`config.mk`:
```
export PLATFORM = asap7
export DESIGN_NAME = exec_issue_arbiter_flat
export DESIGN_NICKNAME = d
export VERILOG_FILES = /design/src/rtl/exec_issue_arbiter_if.sv /design/src/rtl/exec_issue_arbiter.sv /design/src/flat_wrapper.sv
export SDC_FILE = /design/constraint.sdc
export NUM_CORES = 1
export LEC_CHECK = 0
export BUFFER_PORTS_ARGS = -buffer_cell BUFx2_ASAP7_75t_R
export CAP_MARGIN = 0
export CORE_AREA = 1.2 1.2 27.3 27.5
export CORNER = WC
export CTS_CLUSTER_SIZE = 25
export DETAILED_ROUTE_END_ITERATION = 8
export DIE_AREA = 0 0 28.5 28.7
export PLACE_DENSITY_LB_ADDON = 0.05
export SETUP_SLACK_MARGIN = 40.0
export SLEW_MARGIN = 20
export SYNTH_ARGS = -nofsm -noshare
export SYNTH_HDL_FRONTEND = slang
export SYNTH_SLANG_ARGS = --single-unit
```
`constraint.sdc`:
```
# times in ps, capacitances in fF
create_clock -name clk -period 440 [get_ports clk]
set_clock_uncertainty 5 [all_clocks]
set_input_delay 88 -clock clk [delete_from_list [all_inputs] [get_ports clk]]
set_output_delay 88 -clock clk [all_outputs]
set_load 0.5 [all_outputs]
```
`src/rtl/exec_issue_arbiter_if.sv`:
```
// Issue-slot request bundle and exec order/accept/done handshake.
// The arbiter connects through the master modport and the slots/exec side through slave.
interface exec_issue_arbiter_if #(
    parameter int N_REQ  = 4,
    parameter int W_INFO = 160
);
    logic [N_REQ-1:0]        req_valid;
    logic [N_REQ*W_INFO-1:0] req_info;
    logic [N_REQ-1:0]        req_grant;
    logic                    flush;
    logic                    exec_order;
    logic [W_INFO-1:0]       exec_info;
    logic                    exec_accepted;
    logic                    exec_done;

    modport master (
        input  req_valid, req_info, flush, exec_accepted, exec_done,
        output req_grant, exec_order, exec_info
    );

    modport slave (
        output req_valid, req_info, flush, exec_accepted, exec_done,
        input  req_grant, exec_order, exec_info
    );
endinterface

```
`src/rtl/exec_issue_arbiter.sv`:
```
// Round-robin arbiter sharing one exec unit among N_REQ issue slots; holds off
// further issue until exec reports done for the accepted instruction.
module exec_issue_arbiter #(
    parameter int N_REQ  = 4,
    parameter int W_INFO = 160,
    parameter int W_CNT  = 16
) (
    input  logic                  clk,
    input  logic                  rstn,
    exec_issue_arbiter_if.master  bus,
    output logic                  busy,
    output logic [W_CNT-1:0]      issue_count
);
    localparam int          PW = (N_REQ > 1) ? $clog2(N_REQ) : 1;
    localparam int unsigned NR = N_REQ;

    localparam logic [1:0] IDLE      = 2'd0;
    localparam logic [1:0] OFFER     = 2'd1;
    localparam logic [1:0] WAIT_DONE = 2'd2;

    logic [1:0]        state_q;
    logic [PW-1:0]     rr_ptr;
    logic [PW-1:0]     sel;
    logic [W_INFO-1:0] info_q;

    logic              pick_valid;
    logic [PW-1:0]     pick;
    logic [W_INFO-1:0] pick_info;
    logic [PW-1:0]     sel_next;
    int unsigned       idx;

    // First ready slot scanning rr_ptr, rr_ptr+1, ... with wrap at N_REQ.
    always_comb begin
        pick_valid = 1'b0;
        pick       = '0;
        idx        = 0;
        for (int unsigned k = 0; k < NR; k++) begin
            idx = 32'(rr_ptr) + k;
            if (idx >= NR) idx = idx - NR;
            if (!pick_valid && bus.req_valid[idx[PW-1:0]]) begin
                pick_valid = 1'b1;
                pick       = idx[PW-1:0];
            end
        end
    end

    always_comb begin
        pick_info = '0;
        for (int unsigned k = 0; k < NR; k++) begin
            if (PW'(k) == pick) pick_info = bus.req_info[k*W_INFO +: W_INFO];
        end
    end

    assign sel_next = (sel == PW'(NR - 1)) ? '0 : sel + 1'b1;

    always_ff @(posedge clk or negedge rstn) begin
        if (!rstn) begin
            state_q     <= IDLE;
            rr_ptr      <= '0;
            sel         <= '0;
            info_q      <= '0;
            issue_count <= '0;
        end else begin
            case (state_q)
                IDLE: begin
                    if (pick_valid && !bus.flush) begin
                        sel     <= pick;
                        info_q  <= pick_info;
                        state_q <= OFFER;
                    end
                end
                OFFER: begin
                    // Accept wins over flush/withdraw: exec has already taken the op.
                    if (bus.exec_accepted) begin
                        rr_ptr      <= sel_next;
                        issue_count <= issue_count + 1'b1;
                        state_q     <= bus.exec_done ? IDLE : WAIT_DONE;
                    end else if (bus.flush || !bus.req_valid[sel]) begin
                        state_q <= IDLE;
                    end
                end
                WAIT_DONE: begin
                    if (bus.exec_done) state_q <= IDLE;
                end
                default: state_q <= IDLE;
            endcase
        end
    end

    always_comb begin
        bus.exec_order = (state_q == OFFER);
        bus.exec_info  = info_q;
        bus.req_grant  = '0;
        if (state_q == OFFER && bus.exec_accepted) bus.req_grant[sel] = 1'b1;
        busy = (state_q != IDLE);
    end
endmodule

```
`src/flat_wrapper.sv`:
```
// flat-port wrapper written by rule: the top's interface ports become plain ports
module exec_issue_arbiter_flat 
#(
    parameter int N_REQ  = 4,
    parameter int W_INFO = 160,
    parameter int W_CNT  = 16
)
  (clk, rstn, busy, issue_count, bus_req_valid, bus_req_info, bus_flush, bus_exec_accepted, bus_exec_done, bus_req_grant, bus_exec_order, bus_exec_info);
  exec_issue_arbiter_if #(.N_REQ(N_REQ), .W_INFO(W_INFO)) bus_i ();
  input  logic clk;
  input  logic rstn;
  output logic busy;
  output logic [W_CNT-1:0] issue_count;
  input wire logic [$bits(bus_i.req_valid)-1:0] bus_req_valid;
  input wire logic [$bits(bus_i.req_info)-1:0] bus_req_info;
  input wire logic [$bits(bus_i.flush)-1:0] bus_flush;
  input wire logic [$bits(bus_i.exec_accepted)-1:0] bus_exec_accepted;
  input wire logic [$bits(bus_i.exec_done)-1:0] bus_exec_done;
  output wire logic [$bits(bus_i.req_grant)-1:0] bus_req_grant;
  output wire logic [$bits(bus_i.exec_order)-1:0] bus_exec_order;
  output wire logic [$bits(bus_i.exec_info)-1:0] bus_exec_info;
  assign bus_i.req_valid = bus_req_valid;
  assign bus_i.req_info = bus_req_info;
  assign bus_i.flush = bus_flush;
  assign bus_i.exec_accepted = bus_exec_accepted;
  assign bus_i.exec_done = bus_exec_done;
  assign bus_req_grant = bus_i.req_grant;
  assign bus_exec_order = bus_i.exec_order;
  assign bus_exec_info = bus_i.exec_info;
  exec_issue_arbiter #(.N_REQ(N_REQ), .W_INFO(W_INFO), .W_CNT(W_CNT)) u_core (.clk(clk), .rstn(rstn), .bus(bus_i), .busy(busy), .issue_count(issue_count));
endmodule
```
==> metrics.md, run 1 <==
| Metric | Value |
|---|---|
| Worst hold-check path type | primary input to async pin |
| DP Cell Count | between 2000 and 3000 |
| Master cell of the clock root buffer | BUFx8 |
| Antenna Cells | 0 |
| Slew @ Worst Pin | roughly 200 ps |
| Detail Route Antenna Nets | 0 |
| Synth Register Bits | around 180 |
| IO Count | 831 |
| Clock Latency Late Sink | around 120 ps |
| Post-layout util | about 44% |
| Final Hold Vio Count | 0 |
| Core area | between 600 and 700 sq um |
| Max cap viols | 0 |
| Initial core utilization | 28.3% |
| Port bufs | between 800 and 900 |
| Fmax | about 2000 MHz |
| Largest stage delay on the critical path | 93 ps |
| WP buf/inv | 3 |
| TritonCTS buffer count | 17 |
| RSZ-0062 raised after global routing | yes |
| Switching pwr | about 1.1 mW |
| Overall power | about 3.1 mW |
| Number of global-route vias before repair | 19200 |
| Type of the worst setup path | flop to output port |
| Period utilization | 111% |
| Failing checks | setup timing |
| DR vias | 21100 |
| First-pass GRT wire length | between 10000 and 15000 um |
| WL per Instance | approximately 3.4 um |
| Longest Clk Path Bufs | 2 |
| Crit-path cells | BUFx3 -> OR3x1 -> OR3x1 -> INVx1 -> BUFx3 |
| Yosys top cell area share | between 30% and 40% |
| Via/cell ratio | roughly 7.6 |
| Most common cell after layout, fill and taps aside | BUFx2 |
| Total GRT Usage | 13.4% |
| Clk slew on worst S/H paths | 21 ps |
| Final setup vio count | between 150 and 200 |
| CP max stage cell | DFFASRHQNx1 |
| Setup WS pre-CTS | -49.8 ps |
| Net Sw Frac | a little over a third |
| Mapped Cells | ~1400 |
| Most frequent cells in the layout | 879 x BUFx2, 183 x INVx1, 182 x DFFASRHQNx1, 182 x TIEHIx1, 166 x AO21x1 |
| WHS | 13.9 ps |
| Routability cong. | roughly 0.6 |
| Synthesized area | about 190 sq um |
| Clock Power Share | a little over an eighth |
| # nets final | 3185 |
| CTS tree | done |
| Synth warnings | 1 |
| Minimum clock period | 490 ps |
| Largest area contributor in the netlist | DFFASRHQNx1 |
| Status | finished, violations left |
| Netlist cell types | 31 |
| Largest net degree at the start of global routing | 66 |
| Die ar. | 818 sq um |
| Startpoint class of the critical path | flop |
| Worst endpoint required time | 347 ps |
| Setup TNS Final | -6002 ps |
| Sequential Power Share | between 20% and 30% |
| CP endpoint kind | output port |
| Top Family by Delay on Critical Path | simple AND/OR/NAND/NOR gates |
| Rel. slew slack | between 30% and 40% |
| Syn Area/Cell | about 0.13 sq um |
| Finished Layout Cells | ~2800 |
| Sequential element share of the synthesized area | a little over a third |
| H-Tree Depth | 4 |
| Final WL | just under 10000 um |
| WP data arrival | between 300 and 400 ps |
| Drt pass-1 iters | 5 |
| Remaining Overflow, GRT | 0 |
| Post-synth ARST share | 100% |
| Area grow syn2layout | 57.0% |
| Die W | roughly 29 um |
| Die extent in y | 28.7 um |
| Placed Area | 267 sq um |
| Cell row count | 96 |
| Leakage | approximately 3300 nW |
| Layout cell share with drive strength beyond 1 | just under 60% |
| Clk sinks | between 150 and 200 |
| Worst vdd ir | 3.80 mV |
| Maximum fanout along the worst path | 3 |
| Drt initial violations | roughly 850 |
| HPWL Detailed | 7100 um |
| Int Pwr | 2.02 mW |
| Drt drc | 0 |
| Final Slew Violations | 0 |
| Ys flop type | DFFASRHQNx1 |
| Fin area | between 200 and 300 sq um |
| Area contributors post-synth | DFFASRHQNx1 36%, AO221x1 12%, OA211x2 10% |
| Setup ws final | -50.4 ps |
| Pwr per Cell Area | slightly above 10000 nW/um^2 |
| Comb pwr share | between 60% and 70% |
[cell usage after synthesis, drive strengths merged, types with 7 or more instances]
cell and number:
AO221 161, OR4 7, OA211 164, INV 190, DFFASRHQN 182, AO32 65
XNOR2 13, AO22 97, NOR2 70, AND2 8, OR2 96, OR3 7
NAND2 8, BUF 169, AO21 166
[worst paths after layout]
path | startpoint | endpoint | slack (ps) | cells past startpoint
setup / recovery | u_core.state_q[0] | bus_req_grant[3] | -50 | 5
hold / removal | rstn | u_core.bus.exec_info[125] | 14 | 3
setup reg to reg | u_core.rr_ptr[1] | u_core.bus.exec_info[134] | -46 | 10
hold reg to reg | u_core.issue_count[15] | u_core.issue_count[15] | 101 | 2
max in group asynchronous | rstn | u_core.bus.exec_info[15] | 269 | 4
min in group clk | bus_req_info[639] | u_core.bus.exec_info[159] | 21 | 3
[metal layers]
layer	GRT usage [%]	routed length, um
M4	8.12	1370
M6	0	1
M2	27.3	3330
M5	7.61	900
M3	23.5	4020
M7	0	0
[cell families (layout without fill, tap and decap cells)]
logic type,after synthesis,count (layout),synth area share (%)
AOI/OAI and AO/OA,668,668,42.2
other,1,182,0.0229
buffers and inverters,359,1300,11.1
xor gates and xnor gates,13,13,1.11
and+or+nand+nor,204,204,9.46
DFF,182,182,36.1
[power groups by stage]
stage / Combinational [mW] / Sequential, mW / Clock (mW)
3_3_place_gp: 1.57 / 0.753 / 0
3_5_place_dp: 1.57 / 0.754 / 0
5_1_grt: 2.03 / 0.753 / 0.439
6_report: 1.95 / 0.743 / 0.421
2_1_floorplan: 1.07 / 0.740 / 0
4_1_cts: 1.91 / 0.744 / 0.428
[final cells by class]
type / instances / area [sq um]
Inverter: 190 / 8.46
Clock buffer: 21 / 6.12
Timing Repair Buffer: 1078 / 98.5
Multi-Input combinational cell: 885 / 101
Fill cell: 3686 / 375
Clock inverter: 11 / 1.63
Tie cell: 182 / 7.96
Tap cell: 241 / 7.03
Sequential cell: 182 / 69.0
[registers in the layout, summed over array words and instances, names as in the netlist]
signal                flops
u_core.bus.exec_info    160
u_core.issue_count       16
u_core.rr_ptr             2
u_core.sel                2
u_core.state_q            2
[what timing repair did]
action | 4_1_cts | 5_1_grt
setup endpoints to repair | 182 | 189
hold endpoints to repair | 45 | 0
gates resized for setup | 253 | 35
hold buffers | 6 | 0
setup buffers | 51 | 19
gates cloned | 41 | 5
pin swaps | 134 | 54
[worst register-to-register path, stage delays in order, from the launching register on]
cell and delay [ps]:
DFFASRHQNx1 96, BUFx3 37, OAI21x1 14, AO221x2 71
BUFx3 37, BUFx6f 29, BUFx6f 31, BUFx12f 26
OA211x2 56, AO21x1 34, AO22x2 39
No activity file was read; power rests on OpenSTA's default activity.
==> run 2: changes to the inputs <==
- ABC_AREA: default -> 1
- CORE_AREA: 1.2 1.2 27.3 27.5 -> 1.2 1.2 27.6 27.8
- DIE_AREA: 0 0 28.5 28.7 -> 0 0 28.8 29
==> run 2 against run 1 <==
  * Final area up 24%
  * Via count up 13%
  * Area after synthesis up 42%
  * The flow still finishes with violations (setup timing)
  * Utilization up 9.6 points
  * Die area up 2.1%
  * Global-route usage up 0.17 points
  * Synthesized cell count up 63%
  * Non-clock buffer count down 44
==> metrics.md, run 2 <==
| Metric | Value |
|---|---|
| Final Hold Vio Count | 0 |
| Max cap viols | 0 |
| CP most frequent cell | BUFx6f |
| Initial core utilization | 39.4% |
| Synth warnings | 1 |
| Worst hold-check path type | primary input to flop |
| Final WL | 9760 um |
| Crit-path cells | BUFx6f -> BUFx6f -> OAI21x1 -> NAND2x1 -> NAND2x1 -> NAND2x1 -> BUFx2 -> BUFx2 -> AOI21x1 -> BUFx6f -> NAND2x2 -> BUFx6f -> OA21x2 -> AOI21x1 |
| WHS | ~12 ps |
| Area contributors post-synth | DFFASRHQNx1 25%, NOR3x1 19%, INVx1 11% |
| Most common cell after layout, fill and taps aside | BUFx2 |
| Area grow syn2layout | 37.3% |
| WP buf/inv | 6 |
| Antenna Cells | 0 |
| Largest net degree at the start of global routing | approximately 50 |
| Rel. slew slack | 32.5% |
| Most common cell in the netlist | INVx1 |
| Clk sinks | between 150 and 200 |
| Status | finished, violations left |
| Ys flop type | DFFASRHQNx1 |
| Largest area contributor in the netlist | DFFASRHQNx1 |
| Fmax | about 1700 MHz |
| Setup slack, reg-to-reg | -164 ps |
| Worst path depth | 14 |
| Reg-to-reg startpoint | u_core.rr_ptr[0] |
| Detail Route Antenna Nets | 0 |
| Yosys top cell area share | between 20% and 30% |
| R2R depth | 14 |
| DR vias | around 24000 |
| M2 WL | approximately 3400 um |
| Hold Path Cell Cnt | 4 |
| Drt drc | 0 |
| TritonCTS buffer count | 17 |
| Die ar. | between 800 and 900 sq um |
| Type of the worst setup path | flop to flop |
| CTS tree | done |
| Routability cong. | a little under 0.6 |
| Clk slew on worst S/H paths | 24 ps |
| Synthesized area | between 200 and 300 sq um |
| Cell row count | between 90 and 100 |
| Hold path start | bus_req_info[77] |
| # nets final | roughly 4100 |
| H-Tree Depth | 4 |
| CP endpoint kind | flop |
| WP data arrival | just under 700 ps |
| Setup ws final | -164 ps |
| Worst endpoint required time | between 500 and 600 ps |
| Synth top cells by count | 670 x INVx1, 316 x NOR3x1, 297 x NOR2x1 |
| Top Family by Delay on Critical Path | buffers and inverters |
| Final setup vio count | about 170 |
| Netlist cell types | 29 |
| Post-synth ARST share | between 90% and 100% |
| Placed Area | approximately 350 sq um |
| Post-layout util | 54.1% |
| Setup WS pre-CTS | -158 ps |
| HPWL Detailed | 8090 um |
| Slew @ Worst Pin | between 200 and 250 ps |
| Number of global-route vias before repair | about 23000 |
| Minimum clock period | 604 ps |
| M4 WL | roughly 1300 um |
| Syn Area/Cell | between 0.1 and 0.15 sq um |
| Startpoint class of the critical path | flop |
| Period utilization | 137% |
| Core area | between 600 and 700 sq um |
| Failing checks | setup timing |
| Port bufs | 830 |
| Clock Latency Late Sink | between 100 and 150 ps |
| Largest register FFs | 160 |
| Sequential element share of the synthesized area | ~25% |
| Die extent in y | slightly below 30 um |
| Via/cell ratio | 6.54 |
| CP max stage cell | DFFASRHQNx1 |
| R2r endpoint | u_core.bus.exec_info[55] |
| Longest Clk Path Bufs | 2 |
| First-pass GRT wire length | between 10000 and 15000 um |
| Mapped Cells | 2322 |
| RSZ-0062 raised after global routing | yes |
| WL per Instance | approximately 2.7 um |
| IO Count | between 800 and 900 |
| Maximum fanout along the worst path | 23 |
| Most frequent cells in the layout | 871 x BUFx2, 665 x INVx1, 309 x NOR3x1 |
| Drt initial violations | approximately 340 |
| Die W | around 29 um |
| Drt pass-1 iters | 4 |
| Master cell of the clock root buffer | BUFx8 |
| M3 wire length | 4340 um |
| Fin area | ~370 sq um |
| Largest stage delay on the critical path | between 90 and 100 ps |
| Synth Register Bits | between 150 and 200 |
| Min-Delay Endpoint | u_core.bus.exec_info[77] |
| Layout cell share with drive strength beyond 1 | 39.4% |
| Total GRT Usage | between 10% and 20% |
| Remaining Overflow, GRT | 0 |
| Final Slew Violations | 0 |
## run 2: worst min-delay path, cell delays in order
cell,delay [ps]
BUFx2,23
INVx1,10
OA21x2,28
AOI21x1,13
## run 2: cells by family (layout without fill, tap and decap cells)
family / count (synthesis) / in the layout / synth area share (%)
flops: 182 / 182 / 25.4
simple gates: 949 / 949 / 43.2
compound gates: 358 / 358 / 14.4
other cells: 1 / 182 / 0.0161
buf+inv: 818 / 1737 / 16.1
xor+xnor: 14 / 14 / 0.826
## run 2: cell type report
class / count / area (sq um)
Tap cell: 243 / 7.09
Inverter: 671 / 29.5
Tie cell: 182 / 7.96
Fill cell: 3978 / 317
Multi-Input combinational cell: 1321 / 162
Clock inverter: 15 / 2.83
Clock buffer: 17 / 5.31
Sequential cell: 182 / 69.0
Timing Repair Buffer: 1034 / 89.4
## run 2: stage by stage
step / setup TNS [ps] / cells
CTS: -23937 / 3639
detailed placement: -23282 / 3602
floorplan: -16927 / 2503
global placement: -22967 / 3602
global route: -28459 / 3665
finish: -24505 / 3665
## run 2: worst max-delay path by stage
stage / endpoint / startpoint / slack [ps]
after floorplan: u_core.bus.exec_info[46] / u_core.rr_ptr[0] / -110
after global placement: u_core.bus.exec_info[124] / u_core.rr_ptr[0] / -154
after detailed placement: u_core.bus.exec_info[154] / u_core.rr_ptr[0] / -158
after CTS: u_core.bus.exec_info[16] / u_core.rr_ptr[0] / -156
after global routing: u_core.bus.exec_info[10] / u_core.rr_ptr[0] / -187
final: u_core.bus.exec_info[55] / u_core.rr_ptr[0] / -164
## run 2: layer usage
metal / vias to the layer above / GRT usage (%) / share of wire, %
M1: 9010 / - / -
M7: - / 0 / 0
M4: 517 / 6.84 / 13
M3: 1674 / 25.6 / 44
M6: 0 / 0 / 0
M2: 12800 / 28.7 / 35
M5: 2 / 5.65 / 7.5
## run 2: what timing repair did
action	in CTS	in global routing
hold buffers	5	0
setup endpoints to repair	184	190
hold endpoints to repair	49	0
resized for setup	29	99
setup buffers	0	15
pin swaps	9	28
gates cloned	0	11
Power of run 2 is not shown: default switching activity piles up to over one toggle a cycle in this logic, so the estimate is an artifact.
==> run 3: changes to the inputs <==
- CTS_BUF_LIST: default -> BUFx8_ASAP7_75t_R
==> run 3 against run 2 <==
  * Non-clock buffer count down 18
  * The flow still finishes with violations (setup timing)
  * Count of clock-buffer cells in the layout unchanged
  * Largest cell class unchanged
  * Via count down 0.39%
  * Hold slack better by 7.0 ps
  * Register-to-register slack better by 10 ps
==> metrics.md, run 3 (synthesized netlist as in run 2, its figures left out) <==
| Metric | Value |
|---|---|
| Final WL | between 9000 and 10000 um |
| Cell row count | 97 |
| Worst endpoint required time | ~510 ps |
| First-pass GRT wire length | approximately 14000 um |
| Number of global-route vias before repair | about 23000 |
| Clk slew on worst S/H paths | 34 ps |
| Master cell of the clock root buffer | BUFx8 |
| Startpoint class of the critical path | flop |
| Die ar. | about 840 sq um |
| # fillers | ~4000 |
| H-Tree Depth | 4 |
| Via/cell ratio | between 6 and 7 |
| TritonCTS buffer count | 17 |
| Crit-path cells | BUFx6f -> INVx6 -> BUFx6f -> NAND2x1 -> NAND2x2 -> NAND2x1 -> NAND2x1 -> BUFx2 -> AOI21x1 -> AOI21x1 -> BUFx6f -> NAND2x2 -> BUFx6f -> OA21x2 -> AOI21x1 |
| Drt pass-1 iters | 4 |
| CTS tree | done |
| Post-layout util | around 53% |
| WL per Instance | approximately 2.7 um |
| Final Hold Vio Count | 0 |
| Layout cell share with drive strength beyond 1 | 38.7% |
| Core area | roughly 690 sq um |
| Drt initial violations | around 320 |
| Worst hold-check path type | primary input to async pin |
| Largest stage delay on the critical path | about 95 ps |
| Die W | between 20 and 30 um |
| Type of the worst setup path | flop to flop |
| Slew @ Worst Pin | 222 ps |
| CP max stage cell | DFFASRHQNx1 |
| Register area | 69.0 sq um |
| M4 WL | 1280 um |
| CP most frequent cell | BUFx6f |
| Top Family by Delay on Critical Path | buffers and inverters |
| Port bufs | between 800 and 900 |
| IO Count | around 830 |
| Failing checks | setup timing |
| Area grow syn2layout | 34.6% |
| Setup ws final | -154 ps |
| Detail Route Antenna Nets | 0 |
| Initial core utilization | between 30% and 40% |
| Minimum clock period | around 590 ps |
| Antenna Cells | 0 |
| Die extent in y | around 29 um |
| Maximum fanout along the worst path | 23 |
| WP data arrival | ~660 ps |
| Clk sinks | roughly 180 |
| Most frequent cells in the layout | 872 x BUFx2, 662 x INVx1, 309 x NOR3x1 |
| Area of the multi-input gates | 161 sq um |
| Fmax | approximately 1700 MHz |
| HPWL Detailed | about 8100 um |
| Period utilization | 135% |
| Drt drc | 0 |
| Total GRT Usage | between 10 and 15% |
| Routability cong. | a little under 0.6 |
| M3 wire length | ~4300 um |
| Longest Clk Path Bufs | 2 |
| Largest net degree at the start of global routing | 56 |
| CP endpoint kind | flop |
| Clock Latency Late Sink | 102 ps |
| Max cap viols | 0 |
| Remaining Overflow, GRT | 0 |
| M2 WL | between 3000 and 4000 um |
| Final setup vio count | ~170 |
| Setup WS pre-CTS | -158 ps |
| RSZ-0062 raised after global routing | yes |
| # nets final | between 4000 and 5000 |
| WP buf/inv | 6 |
| DR vias | roughly 24000 |
| Final Slew Violations | 0 |
| Rel. slew slack | 30.7% |
| Largest register FFs | 160 |
| Status | finished, violations left |
| Most common cell after layout, fill and taps aside | BUFx2 |
## run 3: cell types whose count changed in the layout (fill, tap and decap cells not counted), sizes merged
| cell | previous run | this run |
|---|---|---|
| BUF | 1051 | 1033 |
## run 3: worst reg2reg max path: stages (launching register included)
cell	delay, ps
DFFASRHQNx1	95
BUFx6f	45
INVx6	20
BUFx6f	27
NAND2x1	18
NAND2x2	26
NAND2x1	24
NAND2x1	32
BUFx2	35
AOI21x1	15
AOI21x1	29
BUFx6f	47
NAND2x2	27
BUFx6f	43
OA21x2	58
AOI21x1	19
## run 3: repair_timing
item                                    CTS  global route
gates cloned                              2             0
setup buffers                             2             5
pin swaps                                 8             7
hold buffers                              2             2
endpoints found under the setup margin  177           186
hold endpoints to repair                 23             6
gates resized for setup                  43            32
## run 3: path summary, 6_finish.rpt
check	startpoint	to	slack, ps	cells past startpoint
worst max register to register	u_core.rr_ptr[0]	u_core.bus.exec_info[55]	-154	15
worst max-delay path	u_core.rr_ptr[0]	u_core.bus.exec_info[55]	-154	15
max in group asynchronous	rstn	u_core.bus.exec_info[62]	223	4
min in group clk	bus_req_info[80]	u_core.bus.exec_info[80]	27	4
worst min register to register	u_core.issue_count[2]	u_core.issue_count[2]	82	1
worst min-delay path	rstn	u_core.bus.exec_info[11]	19	3
## run 3: metrics by stage
stage / TNS, ps / area, sq um / std cells / hold WS [ps]
floorplan: -16927 / 285 / 2503 / 54.8
global placement: -22967 / 355 / 3602 / 78.7
detailed placement: -23282 / 355 / 3602 / 80.7
CTS: -23029 / 363 / 3640 / 0.230
global route: -26808 / 366 / 3647 / 13.6
finish: -22620 / 366 / 3647 / 18.9
## run 3: per-layer routing
layer  part of all wire (%)  up-vias  global-route usage [%]
M7                        0        -                       0
M6                        0        0                       0
M5                      7.5        2                    5.55
M4                       13      526                    6.89
M3                       44     1694                    25.7
M2                       35    12700                    28.9
M1                        -     8974                       -
## run 3: cell type report
type / count / share of cell area (%)
Timing Repair Buffer: 1016 / 23.4
Tap cell: 243 / 1.94
Sequential cell: 182 / 18.9
Clock inverter: 15 / 0.773
Inverter: 671 / 8.08
Tie cell: 182 / 2.18
Clock buffer: 17 / 0.813
Multi-Input combinational cell: 1321 / 44.0
Power of run 3 is left out for the same reason.
